`src/rtl/scan_pkg.sv`:
```
// rtl/scan_pkg.sv - shared FSM state type and default widths for the data-memory scan checker
//
// Purpose : constants and types used by dmem_scan_checker and scan_cmp.
// Ports   : none (package).
package scan_pkg;

  localparam int SCAN_ADDR_W = 10;
  localparam int SCAN_DATA_W = 16;

  typedef enum logic [2:0] {
    ST_IDLE   = 3'd0,
    ST_ISSUE  = 3'd1,
    ST_WAIT   = 3'd2,
    ST_EMIT   = 3'd3,
    ST_FINISH = 3'd4
  } scan_state_t;

endpackage

```
`src/rtl/scan_cmp.sv`:
```
// rtl/scan_cmp.sv - previous-word register plus ordering comparator for the scan checker
//
// Purpose : holds the last captured word and flags when the incoming word is
//           smaller than it. Comparison is signed when SCAN_SIGNED_EN is
//           defined, unsigned otherwise.
// Ports   : clk, reset (sync, active-high)
//           load  - capture strobe; word is stored as the new previous word
//           word  - word being captured this cycle
//           lt    - word < previous word (combinational)
module scan_cmp
  import scan_pkg::*;
#(
  parameter int DATA_W = SCAN_DATA_W
) (
  input  logic              clk,
  input  logic              reset,
  input  logic              load,
  input  logic [DATA_W-1:0] word,
  output logic              lt
);

  logic [DATA_W-1:0] prev;

  always_ff @(posedge clk) begin
    if (reset) begin
      prev <= '0;
    end else if (load) begin
      prev <= word;
    end
  end

`ifdef SCAN_SIGNED_EN
  assign lt = $signed(word) < $signed(prev);
`else
  assign lt = word < prev;
`endif

endmodule

```
`config.mk`:
```
export PLATFORM = asap7
export DESIGN_NAME = scan_cmp
export DESIGN_NICKNAME = d
export VERILOG_FILES = /design/src/rtl/scan_pkg.sv /design/src/rtl/scan_cmp.sv
export SDC_FILE = /design/constraint.sdc
export NUM_CORES = 1
export LEC_CHECK = 0
export BUFFER_PORTS_ARGS = -buffer_cell BUFx2_ASAP7_75t_R
export CAP_MARGIN = 20
export CORE_ASPECT_RATIO = 1.4
export CORE_MARGIN = 1
export CORE_UTILIZATION = 50
export CORNER = TC
export CTS_CLUSTER_SIZE = 14
export DETAILED_ROUTE_END_ITERATION = 12
export HOLD_SLACK_MARGIN = 2.0
export PLACE_DENSITY = 0.76
export SKIP_CTS_REPAIR_TIMING = 1
export SLEW_MARGIN = 5
export SYNTH_ARGS = -nofsm -noshare
export SYNTH_HDL_FRONTEND = slang
export SYNTH_SLANG_ARGS = --single-unit
export TNS_END_PERCENT = 10
```
`constraint.sdc`:
```
# times in ps, capacitances in fF
create_clock -name clk -period 420 [get_ports clk]
set_clock_uncertainty 5 [all_clocks]
set_input_delay 21 -clock clk [delete_from_list [all_inputs] [get_ports clk]]
set_output_delay 21 -clock clk [all_outputs]
set_load 2 [all_outputs]
```
==> implementation parameters, run 1 <==
Parameter                              Value

Final layout
  Top flop regs    prev (16)
  Antenna cells    0
  Largest reg by FF count    prev
  Fin nets    144
  Multi-input gate area    9.04 µm²
  # fillers    172
  Share of final-layout standard cells stronger than drive strength 1    47.6%
  Area taken by flip-flops and latches    4.67 µm²
  Max FFs per register    16
  Area growth, synth to finish    18.8%

Clock tree
  Clock sink count    16
  Insertion delay of the later-clocked pin in the worst-skew pair    44 ps
  Root Buffer    BUFx2_ASAP7_75t_R
  Number of CTS-inserted buffers    3
  Worst-case clock buffer depth    2
  CTS tree    done
  Clock transition at the register clock pins on the worst setup and hold paths after CTS    29 ps
  CTS HTree Levels    1

Routing
  WL M4    7 µm
  Via total after detailed routing    926
  DRT iter0 DRCs    10
  Total Wirelength    209 µm
  WL M3    100 µm
  Detail-routed net length per standard cell    1.24 µm
  Antenna Violating Nets Remaining    0
  Wire length on M2    85 µm
  Iteration count of the initial detailed-routing pass    2
  DRC violation count after routing    0
  Vias per cell    5.51

Worst setup path
  Critical path's most frequent cell    AO221x1_ASAP7_75t_R
  Type of origin of the critical path    flip-flop
  CP Class    flip-flop to output port
  Slowest stage cell, crit path    DFFHQNx1_ASAP7_75t_R
  Worst path required time    394 ps
  Cell Chain, Critical Path    XOR2x2 > OA211x2 > AO221x1 > AO221x1 > AOI21x1 > BUFx2
  Endpoint class of the critical path    output port
  Crit-path max FO    4
  Critical Path Max Stage Delay    66 ps
  Arrival time at the worst endpoint    275 ps

GRT
  Largest net degree at the start of global routing    33
  Wire length of the first global-routing pass    365 µm
  Vias in the first global route    951
  Total routing usage reported by global routing    5.25%
  Final global-route overflow total    0

Power
  VDD IR-drop max    2.65 mV
  Leakage    12.0 nW
  Total design power    102 µW
  Power per cell area    6100 nW/µm²

Min path
  Class of the tightest hold or removal check    input port to flip-flop

Logic synthesis
  Post-synthesis net count    125
  Post-Syn Area    14.1 µm²
  Primary flip-flop cell chosen by synthesis mapping    DFFHQNx1_ASAP7_75t_R
  Synthesized area per cell    0.133 µm²
  Number of register bits inferred by synthesis    16
  Share of Yosys cell area claimed by the top area cell type    33.2%
  Leading cell types by count after synthesis    18 x NAND2x1_ASAP7_75t_R, 18 x NOR2x1_ASAP7_75t_R, 16 x DFFHQNx1_ASAP7_75t_R, 16 x OA21x2_ASAP7_75t_R, 10 x XOR2x2_ASAP7_75t_R
  Area leader, netlist    DFFHQNx1_ASAP7_75t_R
  Post-synth cell types    16
  Synth Instances    106
  Part of the Yosys area used for sequential elements    33.2%
  Count of warnings emitted by yosys    1
  Top cells by area in the synthesized netlist    DFFHQNx1_ASAP7_75t_R 33%, OA21x2_ASAP7_75t_R 12%, XOR2x2_ASAP7_75t_R 11%
  Share of flip-flops with an asynchronous set or reset    0%

STA
  Max-slew headroom    58.0%
  Final worst path period share    71.6%
  Maximum frequency from static timing analysis    3320 MHz
  Final WS setup    119 ps
  Slew Limit Fails    0
  Final setup violation count    0
  Sum of negative setup slack    0 ps
  Setup repair after global routing missed its margin    false
  Final Hold Violating Endpoints    0
  Slew at the pin closest to its max-slew limit    134 ps
  Final critical path time including I/O delays and setup    301 ps

Floorplan
  Area of the core region    26.3 µm²
  Die width    6.48 µm
  Total number of placement rows    22
  Number of primary I/O pins    20
  Floorplan die area    53.7 µm²
  Vert. Die Dim    8.28 µm
  Initial cell density of the core    53.5%

Place
  Post-DP HPWL    162 µm
  Pre-CTS worst setup slack    171 ps
  # port buffers    19
  Final GP Congestion    0.496

Run
  Number of max-cap violations    0

Status
  Status    finished clean
## logic make-up after synthesis
logic type / count (synthesis) / share of synthesized area (%)
xor+xnor: 10 / 11.4
flops: 16 / 33.2
fa+ha+maj: 2 / 1.87
simple gates: 42 / 26.1
buf+inv: 5 / 2.59
compound gates: 31 / 24.9
## worst max-delay path: cells and delay by family, from the launching register on
kind / cells / cell delay [ps]
compound gates: 4 / 111
flops: 1 / 66
xor+xnor: 1 / 32
buf+inv: 1 / 22
## per-stage QoR
step	hold slack (ps)	cells	utilization, %	area, µm²
floorplan	36.3	106	-	14.1
detailed placement	56.5	164	62.3	16.4
global route	2.44	168	63.5	16.7
global placement	55.9	164	62.3	16.4
CTS	3.19	168	63.5	16.7
finish	4.40	168	63.5	16.7
## area by class of cell
cell class / count / share of cell area (%)
Timing Repair Buffer: 19 / 8.29
Sequential cell: 16 / 27.9
Tap cell: 44 / 7.68
Multi-Input combinational cell: 85 / 54.1
Clock buffer: 4 / 2.01
## layout by cell type, fill, tap and decap left out, drive strengths merged
master,instances
MAJ,2
AND2,1
AO22,4
NOR2,18
NAND2,18
AO21,1
AND3,3
XOR2,10
OA21,16
AO221,3
AO32,1
OA211,5
DFFHQN,16
OR2,2
BUF,23
AOI21,1
## routing by layer
metal / vias up / share of wire (%) / global-route usage [%]
M1: 401 / - / -
M2: 481 / 41 / 10.1
M3: 31 / 48 / 10.8
M4: 13 / 3.3 / 1.34
M5: 0 / 7.2 / 3.39
M6: 0 / 0 / 0
M7: - / 0 / 0
## worst paths after layout
kind / start / endpoint / slack, ps / depth (start not counted)
hold / removal: word[1] / prev[1]$_SDFFE_PP0P_ / 4 / 4
setup / recovery: prev[11]$_SDFFE_PP0P_ / lt / 119 / 6
setup reg to reg: prev[3]$_SDFFE_PP0P_ / prev[3]$_SDFFE_PP0P_ / 296 / 2
hold reg to reg: prev[0]$_SDFFE_PP0P_ / prev[0]$_SDFFE_PP0P_ / 63 / 2
## report_power, final
| group | total (mW) | leakage (nW) | switching, mW | internal, mW |
|---|---|---|---|---|
| logic | 0.0260 | 8.05 | 0.0111 | 0.0149 |
| registers | 0.0497 | 3.60 | 0.00229 | 0.0474 |
| clock network | 0.0262 | 0.341 | 0.0145 | 0.0117 |
| total | 0.102 | 12.0 | 0.0279 | 0.0740 |
No activity file was read; power rests on OpenSTA's default activity.
==> inputs of run 2 (changes only) <==
==> constraint.sdc (replaced) <==
# times in ps, capacitances in fF
create_clock -name clk -period 310 [get_ports clk]
set_clock_uncertainty 5 [all_clocks]
set_input_delay 15.5 -clock clk [delete_from_list [all_inputs] [get_ports clk]]
set_output_delay 15.5 -clock clk [all_outputs]
set_load 2 [all_outputs]
==> implementation parameters, run 2 (synthesis gave the netlist of run 1 again) <==
Parameter                              Value

STA
  Sum of negative setup slack    0 ps (unchanged)
  Final setup violation count    0 (unchanged)
  Final critical path time including I/O delays and setup    295 ps
  Max-slew headroom    58.0% (about the same)
  Final WS setup    15.3 ps (was 119 ps)
  Setup repair after global routing missed its margin    false (unchanged)
  Final worst path period share    95.1%
  Slew Limit Fails    0 (unchanged)
  Slew at the pin closest to its max-slew limit    134 ps (about the same)
  Maximum frequency from static timing analysis    3390 MHz
  Worst slack on hold paths    1.23 ps (was 4.40 ps)
  Final Hold Violating Endpoints    0 (unchanged)

Clock tree
  Root Buffer    BUFx2_ASAP7_75t_R (unchanged)
  CTS HTree Levels    1 (unchanged)
  Clock transition at the register clock pins on the worst setup and hold paths after CTS    29 ps (about the same)
  CTS tree    done (unchanged)
  Worst-case clock buffer depth    2 (unchanged)
  Number of CTS-inserted buffers    3 (unchanged)
  Clock sink count    16 (unchanged)
  Insertion delay of the later-clocked pin in the worst-skew pair    44 ps (about the same)

Place
  Count of placed standard cells including taps    164 (unchanged)
  Post-DP HPWL    163 µm (was 162 µm)
  Standard cell area after detailed placement    16.4 µm² (unchanged)
  Pre-CTS worst setup slack    66.4 ps (was 171 ps)
  Final GP Congestion    0.496 (unchanged)
  # port buffers    19 (unchanged)

Worst setup path
  Type of origin of the critical path    flip-flop (unchanged)
  Top delay family on crit path    compound AO/OA/AOI/OAI gates (unchanged)
  Critical path's most frequent cell    AO221x1_ASAP7_75t_R (unchanged)
  Arrival time at the worst endpoint    274 ps (was 275 ps)
  Crit-path max FO    4 (unchanged)
  Count of buffer and inverter cells on the critical path    1 (unchanged)
  Worst path required time    290 ps (was 394 ps)
  Endpoint class of the critical path    output port (unchanged)
  Critical Path Max Stage Delay    66 ps (about the same)
  CP Class    flip-flop to output port (unchanged)
  Slowest stage cell, crit path    DFFHQNx1_ASAP7_75t_R (unchanged)
  Cell Chain, Critical Path    XOR2x2 > OA211x2 > AO221x1 > AO221x1 > AOI21x1 > BUFx2 (unchanged)

Routing
  DRT iter0 DRCs    8 (was 10)
  Detail-routed net length per standard cell    1.22 µm (was 1.24 µm)
  Antenna Violating Nets Remaining    0 (unchanged)
  Vias per cell    5.50 (was 5.51)
  Via total after detailed routing    952 (was 926)
  Iteration count of the initial detailed-routing pass    2 (unchanged)
  Total Wirelength    211 µm (was 209 µm)
  DRC violation count after routing    0 (unchanged)

Floorplan
  Total number of placement rows    22 (unchanged)
  Area of the core region    26.3 µm² (unchanged)
  Die width    6.48 µm (unchanged)
  Number of primary I/O pins    20 (unchanged)
  Vert. Die Dim    8.28 µm (unchanged)
  Initial cell density of the core    53.5% (unchanged)
  Floorplan die area    53.7 µm² (unchanged)

Final layout
  Commonest cells after routing, fill and taps aside    27 x BUFx2_ASAP7_75t_R, 18 x NAND2x1_ASAP7_75t_R, 18 x NOR2x1_ASAP7_75t_R (was 22 x BUFx2_ASAP7_75t_R, 18 x NAND2x1_ASAP7_75t_R, 18 x NOR2x1_ASAP7_75t_R)
  # fillers    165 (was 172)
  Fin nets    149 (was 144)
  Top flop regs    prev (16) (unchanged)
  Most common cell after layout, fill and taps aside    BUFx2_ASAP7_75t_R (unchanged)
  Max FFs per register    16 (unchanged)
  Share of final-layout standard cells stronger than drive strength 1    49.6% (was 47.6%)
  Final cell area excluding filler cells    17.1 µm² (was 16.7 µm²)
  Antenna cells    0 (unchanged)
  Layout Cells excl Fill    173 (was 168)
  Post-route core utilization    64.9% (was 63.5%)
  Area taken by flip-flops and latches    4.67 µm² (unchanged)
  Largest reg by FF count    prev (unchanged)
  Multi-input gate area    9.04 µm² (unchanged)
  Area growth, synth to finish    21.3% (was 18.8%)

Power
  VDD IR-drop max    3.78 mV (was 2.65 mV)
  Leakage    12.3 nW (was 12.0 nW)
  Total internal power    101 µW (was 74.0 µW)
  Comb power frac    26.1% (was 25.5%)
  Power per cell area    8130 nW/µm² (was 6100 nW/µm²)
  Total design power    139 µW (was 102 µW)
  Flop pwr share    48.5% (was 48.8%)
  Sw Share    27.2% (was 27.4%)
  Clock power share    25.4% (was 25.7%)
  Net switching power of the design    37.7 µW (was 27.9 µW)

GRT
  Total routing usage reported by global routing    5.20% (was 5.25%)
  Vias in the first global route    951 (unchanged)
  Wire length of the first global-routing pass    364 µm (was 365 µm)
  Final global-route overflow total    0 (unchanged)
  Largest net degree at the start of global routing    33 (unchanged)

Status
  Status    finished clean (unchanged)

Run
  Number of max-cap violations    0 (unchanged)

Min path
  Class of the tightest hold or removal check    input port to flip-flop (unchanged)
## run 2: cell count changes in the layout (fill, tap and decap cells not counted), sizes merged
| cell | delta |
|---|---|
| BUF | +5 |
## run 2: worst min-delay path: stages
cell	delay (ps)
BUFx2_ASAP7_75t_R	17
NAND2x1_ASAP7_75t_R	10
OA21x2_ASAP7_75t_R	17
NOR2x1_ASAP7_75t_R	8
## run 2: power by group through the flow
stage	clock network, mW	logic [mW]	registers [mW]
after floorplan	0	0.0275	0.0694
after global placement	0	0.0348	0.0697
after detailed placement	0	0.0352	0.0698
after CTS	0.0358	0.0354	0.0673
after global routing	0.0373	0.0380	0.0676
final	0.0352	0.0363	0.0673
## run 2: cell type report
type,instances,area share (%)
repair buffers,24,10.2
clock buffers,4,1.96
well taps,44,7.51
flip-flops and latches,16,27.3
multi-input cells,85,52.9
## run 2: final timing paths
kind	start	end	slack, ps	cells past startpoint
worst min register to register	prev[0]$_SDFFE_PP0P_	prev[0]$_SDFFE_PP0P_	63	2
worst max register to register	prev[7]$_SDFFE_PP0P_	prev[7]$_SDFFE_PP0P_	185	2
worst max-delay path	prev[11]$_SDFFE_PP0P_	lt	15	6
worst min-delay path	word[14]	prev[14]$_SDFFE_PP0P_	1	4
## run 2: metal layers
layer / vias up / track usage, % / routed length (µm)
M7: - / 0 / 0
M6: 0 / 0 / 0
M5: 0 / 3.16 / 14
M4: 13 / 1.18 / 9
M3: 33 / 10.9 / 105
M2: 495 / 9.99 / 81
M1: 411 / - / -
==> inputs of run 3 (changes only) <==
--- a/config.mk
+++ b/config.mk
@@ -5,7 +5,7 @@
 export SDC_FILE = /design/constraint.sdc
 export NUM_CORES = 1
 export LEC_CHECK = 0
-export BUFFER_PORTS_ARGS = -buffer_cell BUFx2_ASAP7_75t_R
+export BUFFER_PORTS_ARGS = -buffer_cell BUFx4_ASAP7_75t_R
 export CAP_MARGIN = 20
 export CORE_ASPECT_RATIO = 1.4
 export CORE_MARGIN = 1
==> implementation parameters, run 3 (synthesis gave the netlist of run 1 again) <==
Parameter                              Value

Status
  Status    finished clean (unchanged)

GRT
  Vias in the first global route    973 (was 951)
  Total routing usage reported by global routing    5.45% (was 5.20%)
  Largest net degree at the start of global routing    33 (unchanged)
  Final global-route overflow total    0 (unchanged)
  Wire length of the first global-routing pass    372 µm (was 364 µm)

STA
  Slew at the pin closest to its max-slew limit    74.3 ps (was 134 ps)
  Max-slew headroom    76.8% (was 58.0%)
  Sum of negative setup slack    0 ps (unchanged)
  Final worst path period share    96.1% (was 95.1%)
  Final setup violation count    0 (unchanged)
  Final critical path time including I/O delays and setup    298 ps (was 295 ps)
  Final Hold Violating Endpoints    0 (unchanged)
  Slew Limit Fails    0 (unchanged)
  Final WS setup    12.0 ps (was 15.3 ps)
  Maximum frequency from static timing analysis    3360 MHz (was 3390 MHz)
  Setup repair after global routing missed its margin    false (unchanged)

Place
  Pre-CTS worst setup slack    64.3 ps (was 66.4 ps)
  Final GP Congestion    0.498 (was 0.496)
  Post-DP HPWL    162 µm (was 163 µm)
  Count of placed standard cells including taps    164 (unchanged)
  Standard cell area after detailed placement    16.9 µm² (was 16.4 µm²)
  # port buffers    19 (unchanged)

Min path
  Class of the tightest hold or removal check    input port to flip-flop (unchanged)

Run
  Number of max-cap violations    0 (unchanged)

Final layout
  # fillers    163 (was 165)
  Antenna cells    0 (unchanged)
  Fin nets    145 (was 149)
  Top flop regs    prev (16) (unchanged)
  Max FFs per register    16 (unchanged)
  Post-route core utilization    65.9% (was 64.9%)
  Layout Cells excl Fill    169 (was 173)
  Largest reg by FF count    prev (unchanged)
  Most common cell after layout, fill and taps aside    BUFx4_ASAP7_75t_R (was BUFx2_ASAP7_75t_R)
  Area growth, synth to finish    23.2% (was 21.3%)
  Final cell area excluding filler cells    17.3 µm² (was 17.1 µm²)
  Commonest cells after routing, fill and taps aside    19 x BUFx4_ASAP7_75t_R, 18 x NAND2x1_ASAP7_75t_R, 18 x NOR2x1_ASAP7_75t_R (was 27 x BUFx2_ASAP7_75t_R, 18 x NAND2x1_ASAP7_75t_R, 18 x NOR2x1_ASAP7_75t_R)
  Share of final-layout standard cells stronger than drive strength 1    48.0% (was 49.6%)

Floorplan
  Vert. Die Dim    8.28 µm (unchanged)
  Initial cell density of the core    53.5% (unchanged)
  Area of the core region    26.3 µm² (unchanged)
  Number of primary I/O pins    20 (unchanged)
  Die width    6.48 µm (unchanged)
  Total number of placement rows    22 (unchanged)
  Floorplan die area    53.7 µm² (unchanged)

Power
  Leakage    13.0 nW (was 12.3 nW)
  VDD IR-drop max    3.48 mV (was 3.78 mV)
  Power per cell area    8080 nW/µm² (was 8130 nW/µm²)

Routing
  Iteration count of the initial detailed-routing pass    3 (was 2)
  Vias per cell    5.53 (was 5.50)
  DRC violation count after routing    0 (unchanged)
  WL M4    13 µm (was 9 µm)
  WL M3    106 µm (was 105 µm)
  Antenna Violating Nets Remaining    0 (unchanged)
  Via total after detailed routing    934 (was 952)
  Detail-routed net length per standard cell    1.25 µm (was 1.22 µm)
  Wire length on M2    77 µm (was 81 µm)
  DRT iter0 DRCs    27 (was 8)
  Total Wirelength    211 µm (unchanged)

Worst setup path
  Endpoint class of the critical path    output port (unchanged)
  Slowest stage cell, crit path    DFFHQNx1_ASAP7_75t_R (unchanged)
  Critical path's most frequent cell    AO221x1_ASAP7_75t_R (unchanged)
  Crit-path max FO    4 (unchanged)
  Arrival time at the worst endpoint    278 ps (was 274 ps)
  Type of origin of the critical path    flip-flop (unchanged)
  Critical Path Max Stage Delay    66 ps (about the same)
  Cell Chain, Critical Path    XOR2x2 > OA211x2 > AO221x1 > AO221x1 > AOI21x1 > BUFx4 (was XOR2x2 > OA211x2 > AO221x1 > AO221x1 > AOI21x1 > BUFx2)
  Worst path required time    290 ps (about the same)
  CP Class    flip-flop to output port (unchanged)

Clock tree
  CTS HTree Levels    1 (unchanged)
  Worst-case clock buffer depth    2 (unchanged)
  Clock sink count    16 (unchanged)
  Clock transition at the register clock pins on the worst setup and hold paths after CTS    28 ps (was 29 ps)
  CTS tree    done (unchanged)
  Number of CTS-inserted buffers    3 (unchanged)
  Root Buffer    BUFx2_ASAP7_75t_R (unchanged)
  Insertion delay of the later-clocked pin in the worst-skew pair    43 ps (was 44 ps)
## run 3: changes by cell type in the layout (fill, tap and decap cells not counted), sizes merged
cell,change
BUF,-4
## run 3: where the power goes
group	internal, mW	switching (mW)	total (mW)
registers	0.0642	0.00308	0.0673
clock network	0.0159	0.0190	0.0348
logic	0.0228	0.0152	0.0380
## run 3: final timing paths
path	to	slack [ps]	depth (start not counted)	start
setup / recovery	lt	12	6	prev[11]$_SDFFE_PP0P_
hold / removal	prev[0]$_SDFFE_PP0P_	7	4	word[0]
setup reg to reg	prev[7]$_SDFFE_PP0P_	186	2	prev[7]$_SDFFE_PP0P_
hold reg to reg	prev[0]$_SDFFE_PP0P_	63	2	prev[0]$_SDFFE_PP0P_
## run 3: layout make-up
type / instances / area [µm²] / share of cell area, %
multi-input combinational: 85 / 9.04 / 52.1
sequential: 16 / 4.67 / 26.9
timing repair buffer: 20 / 2.01 / 11.6
tap: 44 / 1.28 / 7.40
clock buffer: 4 / 0.335 / 1.93
## run 3: per-stage QoR
step | hold WS (ps) | total power, mW
2_1_floorplan | 30.8 | 0.0970
4_1_cts | 0.727 | 0.141
5_1_grt | 4.71 | 0.144
3_5_place_dp | 53.0 | 0.108
6_report | 6.97 | 0.140
3_3_place_gp | 52.8 | 0.107
## run 3: worst max-delay path: cells and delay by family, from the launching register on
family	cells	cell delay, ps
AOI/OAI and AO/OA	4	111
xor gates and xnor gates	1	32
buffers and inverters	1	26
DFF	1	66
## run 3: layer usage
layer	GRT usage, %	share of wire [%]	up-vias
M1	-	-	403
M2	10.6	36	480
M3	10.9	50	39
M4	1.66	6.2	12
M5	3.47	6.2	0
M6	0	0	0
M7	0	0	-
